### config.mk
export PLATFORM = asap7
export DESIGN_NAME = instr_encoder
export DESIGN_NICKNAME = d
export VERILOG_FILES = /design/src/rtl/instr_encoder_pkg.sv /design/src/rtl/instr_encoder_pack.sv /design/src/rtl/instr_encoder.sv
export SDC_FILE = /design/constraint.sdc
export NUM_CORES = 1
export LEC_CHECK = 0
export BUFFER_PORTS_ARGS = -buffer_cell BUFx3_ASAP7_75t_R
export CAP_MARGIN = 20
export CORE_MARGIN = 0.5
export CORE_UTILIZATION = 33
export CORNER = BC
export DETAILED_ROUTE_END_ITERATION = 12
export GPL_ROUTABILITY_DRIVEN = 0
export GPL_TIMING_DRIVEN = 0
export SYNTH_ARGS = -nofsm -noshare
export SYNTH_HDL_FRONTEND = slang
export SYNTH_SLANG_ARGS = --single-unit
### constraint.sdc
# times in ps, capacitances in fF
create_clock -name clk -period 280 [get_ports clk]
set_clock_uncertainty 10 [all_clocks]
set_input_delay 0 -clock clk [delete_from_list [all_inputs] [get_ports clk]]
set_output_delay 0 -clock clk [all_outputs]
set_load 2 [all_outputs]
### src/rtl/instr_encoder_pkg.sv
// Shared encoding constants for the instruction encoder: op classes,
// opcode/funct fields, immediate range limits and the field bundle type.
package instr_encoder_pkg;

  typedef enum logic [2:0] {
    OP_ADD  = 3'd0,
    OP_ADDI = 3'd1,
    OP_LW   = 3'd2,
    OP_SW   = 3'd3,
    OP_JALR = 3'd4,
    OP_BGE  = 3'd5,
    OP_JAL  = 3'd6,
    OP_NOP  = 3'd7
  } op_e;

  typedef enum logic {
    ST_EMPTY = 1'b0,
    ST_HOLD  = 1'b1
  } state_e;

  // Major opcodes as the core's decoder expects them
  localparam logic [6:0] OPC_OP    = 7'b0110011;
  localparam logic [6:0] OPC_OPIMM = 7'b0010011;
  localparam logic [6:0] OPC_LOAD  = 7'b0000011;
  localparam logic [6:0] OPC_STORE = 7'b0100011;
  localparam logic [6:0] OPC_JALR  = 7'b1100111;
  // BGE shares the JALR major opcode on this core; funct3 tells them apart
  localparam logic [6:0] OPC_BGE   = 7'b1100111;
  localparam logic [6:0] OPC_JAL   = 7'b1101111;

  localparam logic [2:0] F3_ADD  = 3'b000;
  localparam logic [2:0] F3_WORD = 3'b010;
  localparam logic [2:0] F3_JALR = 3'b000;
  localparam logic [2:0] F3_BGE  = 3'b101;
  localparam logic [6:0] F7_ADD  = 7'b0000000;

  localparam logic [31:0] NOP_WORD = 32'h0000_0013;

  // Immediate limits (byte offsets)
  localparam int IMM_I_MIN  = -2048;
  localparam int IMM_I_MAX  = 2047;
  localparam int IMM_SB_MIN = -4096;
  localparam int IMM_SB_MAX = 4094;
  localparam logic [31:0] IMM_JAL_MAX = 32'h001F_FFFE;

  typedef struct packed {
    op_e         op;
    logic [4:0]  rd;
    logic [4:0]  rs1;
    logic [4:0]  rs2;
    logic [31:0] imm;
  } fields_t;

endpackage

### src/rtl/instr_encoder_pack.sv
// Combinational packer: decoded fields -> 32-bit instruction word plus a
// flag saying whether the immediate fits the format of the op class.
module instr_encoder_pack
  import instr_encoder_pkg::*;
(
  input  fields_t     fld,
  output logic [31:0] word,
  output logic        imm_ok
);

  logic signed [31:0] simm;
  logic               i_fits;
  logic               sb_fits;
  logic               jal_fits;

  assign simm = $signed(fld.imm);

  // Range checks for each immediate format
  always_comb begin
    i_fits   = (simm >= IMM_I_MIN) && (simm <= IMM_I_MAX);
    sb_fits  = (simm >= IMM_SB_MIN) && (simm <= IMM_SB_MAX) && !fld.imm[0];
    // JAL immediate is zero-extended, so an unsigned compare also rejects negatives
    jal_fits = (fld.imm <= IMM_JAL_MAX) && !fld.imm[0];
  end

  // Field packing per op class; fields the format has no slot for never reach the word
  always_comb begin
    word   = NOP_WORD;
    imm_ok = 1'b1;
    unique case (fld.op)
      OP_ADD: begin
        word = {F7_ADD, fld.rs2, fld.rs1, F3_ADD, fld.rd, OPC_OP};
      end
      OP_ADDI: begin
        word   = {fld.imm[11:0], fld.rs1, F3_ADD, fld.rd, OPC_OPIMM};
        imm_ok = i_fits;
      end
      OP_LW: begin
        word   = {fld.imm[11:0], fld.rs1, F3_WORD, fld.rd, OPC_LOAD};
        imm_ok = i_fits;
      end
      OP_SW: begin
        word   = {fld.imm[11:5], fld.rs2, fld.rs1, F3_WORD, fld.imm[4:0], OPC_STORE};
        imm_ok = i_fits;
      end
      OP_JALR: begin
        word   = {fld.imm[11:0], fld.rs1, F3_JALR, fld.rd, OPC_JALR};
        imm_ok = i_fits;
      end
      OP_BGE: begin
        word   = {fld.imm[12], fld.imm[10:5], fld.rs2, fld.rs1, F3_BGE,
                  fld.imm[4:1], fld.imm[11], OPC_BGE};
        imm_ok = sb_fits;
      end
      OP_JAL: begin
        word   = {fld.imm[20], fld.imm[10:1], fld.imm[11], fld.imm[19:12], fld.rd, OPC_JAL};
        imm_ok = jal_fits;
      end
      default: begin
        word   = NOP_WORD;
        imm_ok = 1'b1;
      end
    endcase
  end

endmodule

### src/rtl/instr_encoder.sv
// Instruction encoder top: valid/ready field input, one-deep output register
// (EMPTY/HOLD), sequential word addresses, emitted-word count, sticky err.
module instr_encoder
  import instr_encoder_pkg::*;
#(
  parameter int ADDR_W = 10,
  parameter int DEPTH  = 1024
) (
  input  logic              clk,
  input  logic              rst_n,
  input  logic              clear,
  input  logic              in_valid,
  output logic              in_ready,
  input  logic [2:0]        in_op,
  input  logic [4:0]        in_rd,
  input  logic [4:0]        in_rs1,
  input  logic [4:0]        in_rs2,
  input  logic [31:0]       in_imm,
  output logic              out_valid,
  input  logic              out_ready,
  output logic [ADDR_W-1:0] out_addr,
  output logic [31:0]       out_word,
  output logic [ADDR_W:0]   count,
  output logic              full,
  output logic              err
);

  fields_t            fld;
  logic [31:0]        pack_word;
  logic               pack_ok;

  state_e             state_q, state_d;
  logic [31:0]        word_q, word_d;
  logic [ADDR_W-1:0]  addr_q, addr_d;
  logic [ADDR_W:0]    count_q, count_d;
  logic               err_q, err_d;

  logic               accept;
  logic               load;
  logic               emit;
  logic               full_next_slot;
  logic [ADDR_W+1:0]  slots_used;

  assign fld = '{op: op_e'(in_op), rd: in_rd, rs1: in_rs1, rs2: in_rs2, imm: in_imm};

  instr_encoder_pack u_pack (
    .fld    (fld),
    .word   (pack_word),
    .imm_ok (pack_ok)
  );

  // Slot accounting: a held word already claims one of the DEPTH slots
  always_comb begin
    slots_used     = {1'b0, count_q} + (ADDR_W+2)'(out_valid);
    full_next_slot = (slots_used == (ADDR_W+2)'(DEPTH));
    full           = (count_q == (ADDR_W+1)'(DEPTH));
  end

  // Output decode of the FSM plus the input handshake
  always_comb begin
    out_valid = (state_q == ST_HOLD);
    in_ready  = !clear && !full_next_slot && (!out_valid || out_ready);
  end

  // Transfer qualifiers; clear suppresses emission of the pending word
  always_comb begin
    accept = in_valid && in_ready;
    load   = accept && pack_ok;
    emit   = out_valid && out_ready && !clear;
  end

  // Next-state: a new word keeps HOLD even when the old one leaves this cycle
  always_comb begin
    state_d = state_q;
    if (clear)     state_d = ST_EMPTY;
    else if (load) state_d = ST_HOLD;
    else if (emit) state_d = ST_EMPTY;
  end

  // FSM state register
  always_ff @(posedge clk or negedge rst_n) begin
    if (!rst_n) state_q <= ST_EMPTY;
    else        state_q <= state_d;
  end

  // Datapath next values: word, address (saturating), count, sticky err
  always_comb begin
    word_d  = word_q;
    addr_d  = addr_q;
    count_d = count_q;
    err_d   = err_q;
    if (clear) begin
      word_d  = '0;
      addr_d  = '0;
      count_d = '0;
      err_d   = 1'b0;
    end else begin
      if (load) word_d = pack_word;
      if (emit) begin
        count_d = count_q + 1'b1;
        addr_d  = (&addr_q) ? addr_q : addr_q + 1'b1;
      end
      if (accept && !pack_ok) err_d = 1'b1;
    end
  end

  // Datapath registers
  always_ff @(posedge clk or negedge rst_n) begin
    if (!rst_n) begin
      word_q  <= '0;
      addr_q  <= '0;
      count_q <= '0;
      err_q   <= 1'b0;
    end else begin
      word_q  <= word_d;
      addr_q  <= addr_d;
      count_q <= count_d;
      err_q   <= err_d;
    end
  end

  assign out_word = word_q;
  assign out_addr = addr_q;
  assign count    = count_q;
  assign err      = err_q;

endmodule

### asap7_excerpts/config.mk
# Some lines of asap7/config.mk
# The design's config.mk overrides what is set with ?=.
export DONT_USE_CELLS          = *x1p*_ASAP7* *xp*_ASAP7*
export DONT_USE_CELLS          += SDF* ICG*
export IO_PLACER_H             ?= M4
export IO_PLACER_V             ?= M5
export MIN_ROUTING_LAYER       ?= M2
export MIN_CLK_ROUTING_LAYER   ?= M4
export MAX_ROUTING_LAYER       ?= M7
### asap7_excerpts/tech.lef
# Some lines of asap7/lef/asap7_tech_1x_201209.lef
LAYER M2
  TYPE ROUTING ;
  DIRECTION HORIZONTAL ;
  WIDTH 0.018 ;
  PITCH 0.045 0.036 ;
END M2
LAYER M3
  TYPE ROUTING ;
  DIRECTION VERTICAL ;
  PITCH 0.036 ;
  WIDTH 0.018 ;
END M3
LAYER M4
  TYPE ROUTING ;
  DIRECTION HORIZONTAL ;
  PITCH 0.048 ;
  WIDTH 0.024 ;
END M4
LAYER M5
  TYPE ROUTING ;
  DIRECTION VERTICAL ;
  PITCH 0.048 ;
  WIDTH 0.024 ;
END M5
LAYER M6
  TYPE ROUTING ;
  DIRECTION HORIZONTAL ;
  PITCH 0.064 ;
  WIDTH 0.032 ;
END M6
LAYER M7
  TYPE ROUTING ;
  DIRECTION VERTICAL ;
  PITCH 0.064 ;
  WIDTH 0.032 ;
  TYPE ROUTING ;
  DIRECTION VERTICAL ;
END M7
# Some lines of asap7/lef/asap7sc7p5t_28_R_1x_220121a.lef
SITE asap7sc7p5t
  CLASS CORE ;
  SIZE 0.054 BY 0.270 ;
END asap7sc7p5t
### asap7_excerpts/setRC.tcl
# Some lines of asap7/setRC.tcl
# kohm/um and fF/um, for estimates until the routed wires are extracted.
set_layer_rc -layer M2 -resistance 4.62311E-02 -capacitance 1.84542E-01
set_layer_rc -layer M3 -resistance 3.63251E-02 -capacitance 1.53955E-01
set_layer_rc -layer M4 -resistance 2.03083E-02 -capacitance 1.89434E-01
set_layer_rc -layer M5 -resistance 1.93005E-02 -capacitance 1.71593E-01
set_layer_rc -layer M6 -resistance 1.18619E-02 -capacitance 1.76146E-01
set_layer_rc -layer M7 -resistance 1.25311E-02 -capacitance 1.47030E-01
set_wire_rc -signal -resistance 3.23151E-02 -capacitance 1.73323E-01
set_wire_rc -clock -resistance 5.13971E-02 -capacitance 1.44549E-01
### asap7_excerpts/cells.lib
/* Excerpt of the cell library that the flow read, with its values unchanged. Cells: for some kinds
   of gate, the type with the most instances after synthesis (run 1). Some cells of the worst setup
   path after layout (run 1) are included. Delay tables are given for some arcs of that path. Of an
   arc's conditions, only those that set its delay on the path are kept. All files have the units
   and conditions of the first. Other cells, attributes and tables are omitted. */
/* asap7/lib/NLDM/asap7sc7p5t_AO_RVT_FF_nldm_211120.lib.gz */
library (asap7sc7p5t_AO_RVT_FF_nldm_211120) {
  delay_model : table_lookup;
  capacitive_load_unit (1,ff);
  leakage_power_unit : "1pW";
  time_unit : "1ps";
  voltage_unit : "1V";
  input_threshold_pct_fall : 50;
  input_threshold_pct_rise : 50;
  nom_temperature : 0;
  nom_voltage : 0.77;
  output_threshold_pct_fall : 50;
  output_threshold_pct_rise : 50;
  slew_lower_threshold_pct_fall : 10;
  slew_lower_threshold_pct_rise : 10;
  slew_upper_threshold_pct_fall : 90;
  slew_upper_threshold_pct_rise : 90;
  operating_conditions (PVT_0P77V_0C) {
    process : 1;
    temperature : 0;
    voltage : 0.77;
  }
  lu_table_template (delay_template_7x7_x1) {
    variable_1 : input_net_transition;
    variable_2 : total_output_net_capacitance;
  }
  cell (AO32x1_ASAP7_75t_R) {
    area : 0.11664;
    leakage_power () {
      value : 81.0493;
    }
    pin (Y) {
      direction : output;
      function : "(A1 * A2 * A3) + (B1 * B2)";
      timing () {
        related_pin : "B1";
        timing_sense : positive_unate;
        timing_type : combinational;
        when : "(A1 * A2 * !A3 * B2)";
        cell_fall (delay_template_7x7_x1) {
          index_1 ("5, 10, 20, 40, 80, 160, 320");
          index_2 ("0.72, 1.44, 2.88, 5.76, 11.52, 23.04, 46.08");
          values ( \
            "20.4311, 22.8672, 26.9813, 34.2047, 47.7823, 74.5091, 127.778", \
            "21.7358, 24.1981, 28.2935, 35.5309, 49.246, 76.0279, 129.189", \
            "24.8288, 27.2882, 31.3918, 38.6224, 52.2171, 78.9427, 132.216", \
            "30.4874, 32.9445, 36.994, 44.3208, 57.8847, 84.6183, 137.905", \
            "38.0881, 40.7153, 44.9791, 52.3462, 66.1005, 92.9398, 146.157", \
            "49.0843, 51.9685, 56.4631, 63.9756, 77.723, 104.491, 158.068", \
            "64.5204, 67.8413, 72.8193, 80.6986, 94.5604, 121.354, 174.719" \
          );
        }
      }
    }
    pin (A1) {
      direction : input;
      capacitance : 0.555933;
    }
    pin (A2) {
      direction : input;
      capacitance : 0.469737;
    }
    pin (A3) {
      direction : input;
      capacitance : 0.517448;
    }
    pin (B1) {
      direction : input;
      capacitance : 0.485909;
    }
    pin (B2) {
      direction : input;
      capacitance : 0.443089;
    }
  }
}
/* asap7/lib/NLDM/asap7sc7p5t_INVBUF_RVT_FF_nldm_220122.lib.gz */
library (asap7sc7p5t_INVBUF_RVT_FF_nldm_211120) {
  cell (BUFx2_ASAP7_75t_R) {
    area : 0.0729;
    leakage_power () {
      value : 86.9786;
    }
    pin (Y) {
      direction : output;
      function : "A";
    }
    pin (A) {
      direction : input;
      capacitance : 0.577042;
    }
  }
  cell (INVx1_ASAP7_75t_R) {
    area : 0.04374;
    leakage_power () {
      value : 32.6162;
    }
    pin (Y) {
      direction : output;
      function : "!A";
    }
    pin (A) {
      direction : input;
      capacitance : 0.683716;
    }
  }
}
/* asap7/lib/NLDM/asap7sc7p5t_SIMPLE_RVT_FF_nldm_211120.lib.gz */
library (asap7sc7p5t_SIMPLE_RVT_FF_nldm_250407) {
  lu_table_template (delay_template_7x7) {
    variable_1 : input_net_transition;
    variable_2 : total_output_net_capacitance;
  }
  cell (AND3x1_ASAP7_75t_R) {
    area : 0.08748;
    cell_leakage_power : 64.4823;
    leakage_power () {
      value : 64.4823;
    }
    pin (Y) {
      direction : output;
      function : "(A * B * C)";
    }
    pin (A) {
      direction : input;
      capacitance : 0.653322;
    }
    pin (B) {
      direction : input;
      capacitance : 0.612447;
    }
    pin (C) {
      direction : input;
      capacitance : 0.645417;
    }
  }
  cell (NOR3x2_ASAP7_75t_R) {
    area : 0.2916;
    pin (Y) {
      direction : output;
      function : "(!A * !B * !C)";
      timing () {
        related_pin : "B";
        timing_sense : negative_unate;
        timing_type : combinational;
        cell_fall (delay_template_7x7) {
          index_1 ("5, 10, 20, 40, 80, 160, 320");
          index_2 ("1.44, 2.88, 5.76, 11.52, 23.04, 46.08, 92.16");
          values ( \
            "8.5321, 10.3786, 13.9193, 20.7973, 34.3867, 61.4381, 115.463", \
            "9.97572, 11.8499, 15.4233, 22.3373, 35.9529, 63.0013, 117.091", \
            "12.5622, 14.7487, 18.503, 25.4829, 39.1362, 66.2453, 120.292", \
            "16.1095, 18.8901, 23.7574, 31.7357, 45.5414, 72.7132, 126.757", \
            "21.0104, 24.6634, 30.8575, 41.2366, 57.9295, 85.6539, 139.739", \
            "28.0454, 32.6831, 40.75, 54.2569, 75.9824, 110.088, 165.794", \
            "38.34, 44.3133, 54.9004, 72.2309, 100.763, 145.312, 214.303" \
          );
        }
      }
    }
    pin (A) {
      direction : input;
      capacitance : 2.90047;
    }
    pin (B) {
      direction : input;
      capacitance : 2.83544;
    }
    pin (C) {
      direction : input;
      capacitance : 2.63188;
    }
  }
}
/* asap7/lib/NLDM/asap7sc7p5t_SEQ_RVT_FF_nldm_220123.lib */
library (asap7sc7p5t_SEQ_RVT_FF_nldm_220123) {
  cell (DFFASRHQNx1_ASAP7_75t_R) {
    area : 0.37908;
    leakage_power () {
      value : 190.671;
    }
    pin (QN) {
      direction : output;
      function : "IQN";
    }
    pin (CLK) {
      direction : input;
      capacitance : 0.503152;
    }
    pin (D) {
      direction : input;
      capacitance : 0.623429;
    }
    pin (RESETN) {
      direction : input;
      capacitance : 0.802909;
    }
    pin (SETN) {
      direction : input;
      capacitance : 1.16446;
    }
    ff (IQN,IQNN) {
      clear : "!SETN";
      clocked_on : "CLK";
      next_state : "!D";
      preset : "!RESETN";
    }
  }
}
### Use of the excerpt's cells after synthesis (run 1)

Cells by type
* INVx1: number 62, total area 2.712 µm²
* DFFASRHQNx1: number 53, total area 20.091 µm²
* AO32x1: number 36, total area 4.199 µm²
* AND3x1: number 33, total area 2.887 µm²
* BUFx2: number 23, total area 1.677 µm²
* NOR3x2: number 1, total area 0.292 µm²
* types not in the excerpt (23): number 191, total area 19.187 µm²
* total: number 399, total area 51.045 µm²

### Slew, load and delay along the final worst setup path (run 1)

Loads are pin plus wire capacitance. Wire resistance can move a delay away from a plain table lookup.

* path type: register to register
* clock arrival at the launching flip-flop: 45.3 ps

Arc by arc
* DFFASRHQNx1: pins CLK -> QN, transitions rise -> rise, wire delay to the input 0.0 ps, input slew 23.8 ps, load 5.03 fF, arc delay 58.1 ps
* AND4x1: pins A -> Y, transitions rise -> rise, wire delay to the input 0.9 ps, input slew 41.4 ps, load 0.64 fF, arc delay 26.4 ps
* AND5x1: pins E -> Y, transitions rise -> rise, wire delay to the input 0.0 ps, input slew 10.2 ps, load 1.97 fF, arc delay 33.4 ps
* AO31x2: pins A2 -> Y, transitions rise -> rise, wire delay to the input 0.2 ps, input slew 19.5 ps, load 4.69 fF, arc delay 23.7 ps
* NOR3x2: pins B -> Y, transitions rise -> fall, wire delay to the input 0.5 ps, input slew 19.9 ps, load 2.83 fF, arc delay 14.6 ps
* BUFx2: pins A -> Y, transitions fall -> fall, wire delay to the input 0.2 ps, input slew 17.2 ps, load 8.77 fF, arc delay 26.3 ps
* AND3x1: pins B -> Y, transitions fall -> fall, wire delay to the input 1.0 ps, input slew 26.6 ps, load 0.67 fF, arc delay 16.2 ps
* BUFx2: pins A -> Y, transitions fall -> fall, wire delay to the input 0.0 ps, input slew 6.3 ps, load 0.76 fF, arc delay 12.7 ps
* AO32x1: pins B1 -> Y, transitions fall -> fall, wire delay to the input 0.1 ps, input slew 5.3 ps, load 0.67 fF, arc delay 20.3 ps
* BUFx2: pins A -> Y, transitions fall -> fall, wire delay to the input 0.1 ps, input slew 8.4 ps, load 0.68 fF, arc delay 13.3 ps

* arrival: 293.5 ps
* data required time: 311.4 ps
* setup slack: 18.0 ps

==> summary.md, run 1 <==
| Metric | Value |
|---|---|
| Hpwl dp | 1032 µm |
| # diodes | 0 |
| CTS tree | done |
| Vias in the first global route | 4465 |
| Peak supply drop | 2159 µV |
| CP required | 311 ps |
| Ratio of cells with drive above 1 in the final layout | 45.60% |
| Dpl cell area | 65.48 µm² |
| Failing checks | hold timing |
| Period utilisation layout | 93.59% |
| First-pass GRT wire length | 2130 µm |
| Crit path time final | 262.0 ps |
| CTS root buffer | BUFx4 |
| CTS max path bufs | 2 |
| Simple-Gate Fraction of Synth Area | 26.99% |
| M2 usage | 21.30% |
| Post-CTS Setup Inserts | 0 |
| Post_cts resized | 0 |
| Worst Tran Pin Value | 178.0 ps |
| Final Cell Area | 72.07 µm² |
| Adder-Cell Fraction of Synth Area | 0% |
| Final TNS setup | 0 ps |
| Htree depth | 2 |
| DR iter-0 viols | 123 |
| Cell row count | 45 |
| Combinational fraction of design power | 35.5% |
| Post-synthesis compound-gate area fraction | 21.54% |
| GR Util M3 | 18.97% |
| Post-Syn Area | 51.05 µm² |
| Clk sinks | 53 |
| Commonest non-fill, non-tap cell in the layout | BUFx3 |
| Part of the power in registers | 34.6% |
| Final Hold Viols | 1 |
| Switch Pwr | 0.0001756 W |
| Largest net degree at the start of global routing | 54 |
| Max Slew Vio Count | 0 |
| Syn Area/Cell | 0.1279 µm² |
| Commonest non-fill, non-tap cells in the layout | BUFx3, BUFx2, INVx1 |
| Critical Path Fanout Max | 10 |
| Post-Syn Instances | 399 |
| Grt M4 use | 2.222% |
| Latest clock arrival within the worst-skew pair | 45 ps |
| #FFs+latches synth | 53 |
| Arr. time, crit path | 293 ps |
| Nets | 702 |
| Clock Pin Slew Worst Setup and Hold Paths | 24 ps |
| Post-layout util | 47.97% |
| Maxcap violations | 0 |
| Status | complete, but fails checks |
| Xor and xnor area share after synthesis | 1.885% |
| Leak | 39.44 nW |
| Total CTS buffers | 5 |
| Core Footprint | 150.2 µm² |
| Total Wirelength | 1339 µm |
| Final Setup Violations | 0 |
| DRC | 0 |
| P_int | 0.0003259 W |
| Initial core utilization | 33.97% |
| Synth cell types | 29 |
| IO Pins | 112 |
| Die width | 13.44 µm |
| Total track usage | 9.126% |
| GRT busiest layer | M2 |
| CP Capture Type | flip-flop |
| Max-slew headroom | 44.38% |
| Crit path kind | reg2reg |
| Reg2Reg Setup Slack | 18 ps |
| Worst hold path type | in2reg |
| GR Overflow Total | 0 |
| Number of routed nets with antenna violations | 0 |
| Die H | 13.44 µm |
| Largest family of logic cells by synthesized area | simple AND/OR/NAND/NOR gates |
| P per Cell Area | 6959 nW/µm² |
| Hold WS | -0.3041 ps |
| Sw frac | 35.01% |
| Sequential element share of the synthesized area | 39.36% |
| Vias per cell | 6.497 |
| Filler Cells Inserted | 822 |
| Fmax | 3816 MHz |
| WL per Instance | 1.817 µm |
| Area Overhead vs Synth | 41.19% |
| CP Launch Type | flip-flop |
| Vias | 4788 |
| Die ar. | 180.6 µm² |
| Port buffer count | 109 |
| Unrepaired setup endpoints after global routing | false |
| First-pass detailed-route iteration total | 4 |
| Clock Power Share | 30.0% |
| Syn. warnings | 1 |
-- Yosys cell counts --
master / number / share of area (%)
TIEHIx1: 1 / 0.086
AND3x1: 33 / 5.7
AOI221x1: 1 / 0.40
OR2x2: 10 / 1.7
OR4x1: 9 / 1.8
AO21x2: 2 / 0.40
NOR3x1: 3 / 0.94
AO32x1: 36 / 8.2
AND2x2: 28 / 4.8
AO22x1: 4 / 1.0
AO21x1: 30 / 5.1
BUFx3: 4 / 0.69
BUFx2: 23 / 3.3
BUFx6f: 3 / 0.86
AND4x1: 13 / 2.6
NAND2x1: 17 / 2.9
NOR3x2: 1 / 0.57
OA211x2: 10 / 2.3
OAI21x1: 5 / 1.1
INVx1: 62 / 5.3
OR3x1: 18 / 3.1
XNOR2x2: 4 / 1.3
OA21x2: 10 / 2.0
AND5x1: 2 / 0.46
AO31x2: 2 / 0.91
NOR2x1: 9 / 1.5
XOR2x2: 2 / 0.63
DFFASRHQNx1: 53 / 39
OR5x1: 4 / 0.91
-- final cells by class --
class | count | area, µm² | share of cell area, %
flip-flops and latches | 53 | 20.09 | 27.88
multi-input cells | 253 | 25.73 | 35.71
inverters | 62 | 2.712 | 3.763
clock buffers | 7 | 0.7582 | 1.052
repair buffers | 189 | 15.37 | 21.32
plain buffers | 30 | 2.464 | 3.419
well taps | 90 | 2.624 | 3.642
tie cells | 53 | 2.318 | 3.217
-- power by group through the flow --
stage	logic [W]	registers (W)	clock network, W
6_report	0.000178	0.000173	0.000150
5_1_grt	0.000186	0.000174	0.000163
4_1_cts	0.000178	0.000173	0.000155
3_5_place_dp	0.000152	0.000179	0
3_3_place_gp	0.000152	0.000179	0
2_1_floorplan	0.0000933	0.000179	0
-- through the flow --
stage          power (W)  worst slack (ps)  std cells  hold WS, ps
2_1_floorplan  0.0002719             52.01        451       -26.90
3_3_place_gp   0.0003304             41.18        650        9.324
3_5_place_dp   0.0003313             41.88        650        9.669
4_1_cts        0.0005056             20.71        737       0.2524
5_1_grt        0.0005222             15.54        737      0.08397
6_report       0.0005015             17.96        737      -0.3041
-- worst max-delay path, stage by stage, from the launching register on --
cell and delay (ps):
DFFASRHQNx1 58, AND4x1 26, AND5x1 33, AO31x2 24
NOR3x2 15, BUFx2 26, AND3x1 16, BUFx2 13
AO32x1 20, BUFx2 13
-- worst paths after layout --
kind,from,endpoint,cells past startpoint
setup reg to reg,count[4]$_DFFE_PN0P_,out_word[28]$_DFFE_PN0P_,9
hold / removal,clear,count[6]$_DFFE_PN0P_,5
hold reg to reg,out_word[15]$_DFFE_PN0P_,out_word[15]$_DFFE_PN0P_,2
min in group asynchronous,rst_n,out_addr[2]$_DFFE_PN0P_,3
max in group asynchronous,rst_n,out_word[19]$_DFFE_PN0P_,3
setup / recovery,count[4]$_DFFE_PN0P_,out_word[28]$_DFFE_PN0P_,9
-- flip-flops by register name, indices dropped and copies added, names as in the netlist --
signal / count
count: 11
err: 1
out_word: 30
out_addr: 10
out_valid: 1
-- routing by layer --
| metal | up-vias | wire length (µm) |
|---|---|---|
| M1 | 1851 | - |
| M2 | 2551 | 496 |
| M3 | 338 | 682 |
| M4 | 48 | 133 |
| M5 | 0 | 26 |
| M6 | 0 | 0 |
| M7 | - | 0 |
-- cell families (layout without fill, tap and decap cells) --
kind of cell              after synthesis  in the layout
DFF                                    53             53
xor gates and xnor gates                6              6
other                                   1             53
buffers and inverters                  92            288
AOI/OAI and AO/OA                     100            100
and+or+nand+nor                       147            147
-- timing repair --
item | 4_1_cts | 5_1_grt
endpoints found under the setup margin | 0 | 0
endpoints found under the hold margin | 91 | 0
hold buffers | 80 | 0
Note: power is estimated with default switching activity, not from simulation.
==> run 2: changes to the inputs <==
==> constraint.sdc (replaced) <==
# times in ps, capacitances in fF
create_clock -name clk -period 250 [get_ports clk]
set_clock_uncertainty 10 [all_clocks]
set_input_delay 0 -clock clk [delete_from_list [all_inputs] [get_ports clk]]
set_output_delay 0 -clock clk [all_outputs]
set_load 2 [all_outputs]
==> run 2 against run 1 <==
  * Clock power is 12% higher
  * Critical path type unchanged
  * Non-clock buffer count stayed put
  * Combinational power is 12% higher
  * Clock-buffer cell count stayed put
  * Register-to-register slack worse by 15 ps
  * The run still ends with hold timing unresolved
  * Fmax is 6.3% higher
  * Largest cell class unchanged
==> summary.md, run 2 (synthesis gave the netlist of run 1 again) <==
| Metric | Value |
|---|---|
| Status | complete, but fails checks |
| Failing checks | hold timing |
| Hold WS | -6.819 ps (-6.515 ps) |
| Crit path kind | reg2reg |
| WL per Instance | 1.829 µm (+0.67%) |
| CTS tree | done |
| GR Overflow Total | 0 (unchanged) |
| CP Capture Type | flip-flop |
| Total track usage | 9.226% (+0.10 points) |
| Largest net degree at the start of global routing | 54 (unchanged) |
| Initial core utilization | 33.97% (unchanged) |
| DRC | 0 (unchanged) |
| First-pass detailed-route iteration total | 4 (unchanged) |
| Area Overhead vs Synth | 41.22% (about the same) |
| Total CTS buffers | 5 (unchanged) |
| Dpl cell area | 65.48 µm² (unchanged) |
| Area occupied by registers | 20.09 µm² (unchanged) |
| IO Pins | 112 (unchanged) |
| Latest clock arrival within the worst-skew pair | 46 ps (about the same) |
| Number of routed nets with antenna violations | 0 (unchanged) |
| Arr. time, crit path | 277 ps (-16 ps) |
| Post_cts resized | 0 (unchanged) |
| Reg-to-reg endpoint | out_word[28]$_DFFE_PN0P_ |
| RR Startpoint | count[5]$_DFFE_PN0P_ |
| Unrepaired setup endpoints after global routing | false |
| Final Setup Violations | 0 (unchanged) |
| Total Wirelength | 1348 µm (+0.67%) |
| Post-layout util | 47.98% (about the same) |
| Final TNS setup | 0 ps (unchanged) |
| Ratio of cells with drive above 1 in the final layout | 45.60% (unchanged) |
| Final Cell Area | 72.08 µm² (about the same) |
| Reg2Reg Setup Slack | 3 ps (-15 ps) |
| Core Footprint | 150.2 µm² (unchanged) |
| CP Launch Type | flip-flop |
| DR iter-0 viols | 167 (+36%) |
| Fmax | 4055 MHz (+6.3%) |
| Placed Cells | 650 (unchanged) |
| Worst r2r path cells | 8 (-1) |
| CTS root buffer | BUFx4 |
| Clk sinks | 53 (unchanged) |
| Period utilisation layout | 98.65% (+5.1 points) |
| Vias in the first global route | 4501 (+0.81%) |
| Max reg flops | 30 (unchanged) |
| Leak | 39.43 nW (about the same) |
| CP required | 281 ps (-31 ps) |
| Clock Pin Slew Worst Setup and Hold Paths | 24 ps (about the same) |
| Non-Filler Instances | 737 (unchanged) |
| Worst Tran Pin Value | 195.0 ps (+17.00 ps) |
| Die ar. | 180.6 µm² (unchanged) |
| Critical Path Fanout Max | 10 (unchanged) |
| Port buffer count | 109 (unchanged) |
| Vias | 4774 (-0.29%) |
| Commonest non-fill, non-tap cells in the layout | BUFx3, BUFx2, INVx1 |
| Max Slew Vio Count | 0 (unchanged) |
| Crit path time final | 246.6 ps (-15.42 ps) |
| Filler Cells Inserted | 826 (+0.49%) |
| CTS max path bufs | 2 (unchanged) |
| Die H | 13.44 µm (unchanged) |
| Multi-input logic area | 25.73 µm² (unchanged) |
| First-pass GRT wire length | 2150 µm (+0.94%) |
| Commonest non-fill, non-tap cell in the layout | BUFx3 |
| Htree depth | 2 (unchanged) |
| Vias per cell | 6.478 (-0.29%) |
| Max-slew headroom | 39.07% (-5.3 points) |
| P per Cell Area | 7804 nW/µm² (+12%) |
| Hpwl dp | 1032 µm (unchanged) |
| Peak supply drop | 2274 µV (+5.3%) |
| Cell row count | 45 (unchanged) |
| Final Hold Viols | 3 (+2) |
| Worst hold path type | in2async |
| Die width | 13.44 µm (unchanged) |
| Maxcap violations | 0 (unchanged) |
| # diodes | 0 (unchanged) |
| Nets | 702 (unchanged) |
==> run 2: critical path, stage by stage, from the launching register on <==
cell and delay, ps:
DFFASRHQNx1 55, AND4x1 25, AND5x1 33, AO31x2 24, NOR3x2 15, BUFx2 27, AND3x1 16, BUFx2 13
AO32x1 20
==> run 2: what timing repair did <==
item	in CTS	in global routing
setup buffers	0	1
endpoints found under the hold margin	91	0
hold buffers	79	0
setup endpoints to repair	0	3
==> run 2: worst max-delay path by stage <==
stage                             from  cells past startpoint                  endpoint  slack (ps)
6_report          count[5]$_DFFE_PN0P_                      8  out_word[28]$_DFFE_PN0P_           3
5_1_grt           count[8]$_DFFE_PN0P_                      8  out_word[28]$_DFFE_PN0P_           1
2_1_floorplan  out_addr[3]$_DFFE_PN0P_                      6   out_addr[7]$_DFFE_PN0P_          22
3_5_place_dp   out_addr[3]$_DFFE_PN0P_                      6   out_addr[7]$_DFFE_PN0P_          12
4_1_cts           count[4]$_DFFE_PN0P_                      8  out_word[25]$_DFFE_PN0P_           3
3_3_place_gp   out_addr[0]$_DFFE_PN0P_                      6   out_addr[7]$_DFFE_PN0P_          11
==> run 2: area by class of cell <==
class	count	share of cell area [%]
buffer	30	3.418
sequential	53	27.87
tie	53	3.216
tap	90	3.641
timing repair buffer	189	21.34
inverter	62	3.762
clock buffer	7	1.052
multi-input combinational	253	35.70
==> run 2: through the flow <==
step / setup WS [ps] / power [W]
floorplan: 22.01 / 0.0003045
global placement: 11.18 / 0.0003700
detailed placement: 11.88 / 0.0003711
CTS: 2.788 / 0.0005667
global route: 1.056 / 0.0005856
finish: 3.376 / 0.0005625
==> run 2: layer usage <==
layer  routed length (µm)  global-route usage (%)  vias up  part of all wire (%)
M5                     26                   1.715        0                   1.9
M7                      0                       0        -                     0
M2                    511                   21.37     2571                    38
M1                      -                       -     1851                     -
M3                    683                   19.23      304                    51
M6                      0                       0        0                     0
M4                    128                   2.378       48                   9.5
==> run 2: report_power, final <==
group	internal [W]	switching [W]	total, W	leakage (nW)
sequential	0.000191	0.00000319	0.000194	5.34
combinational	0.000103	0.0000971	0.000200	33.5
clock	0.0000715	0.0000969	0.000168	0.576
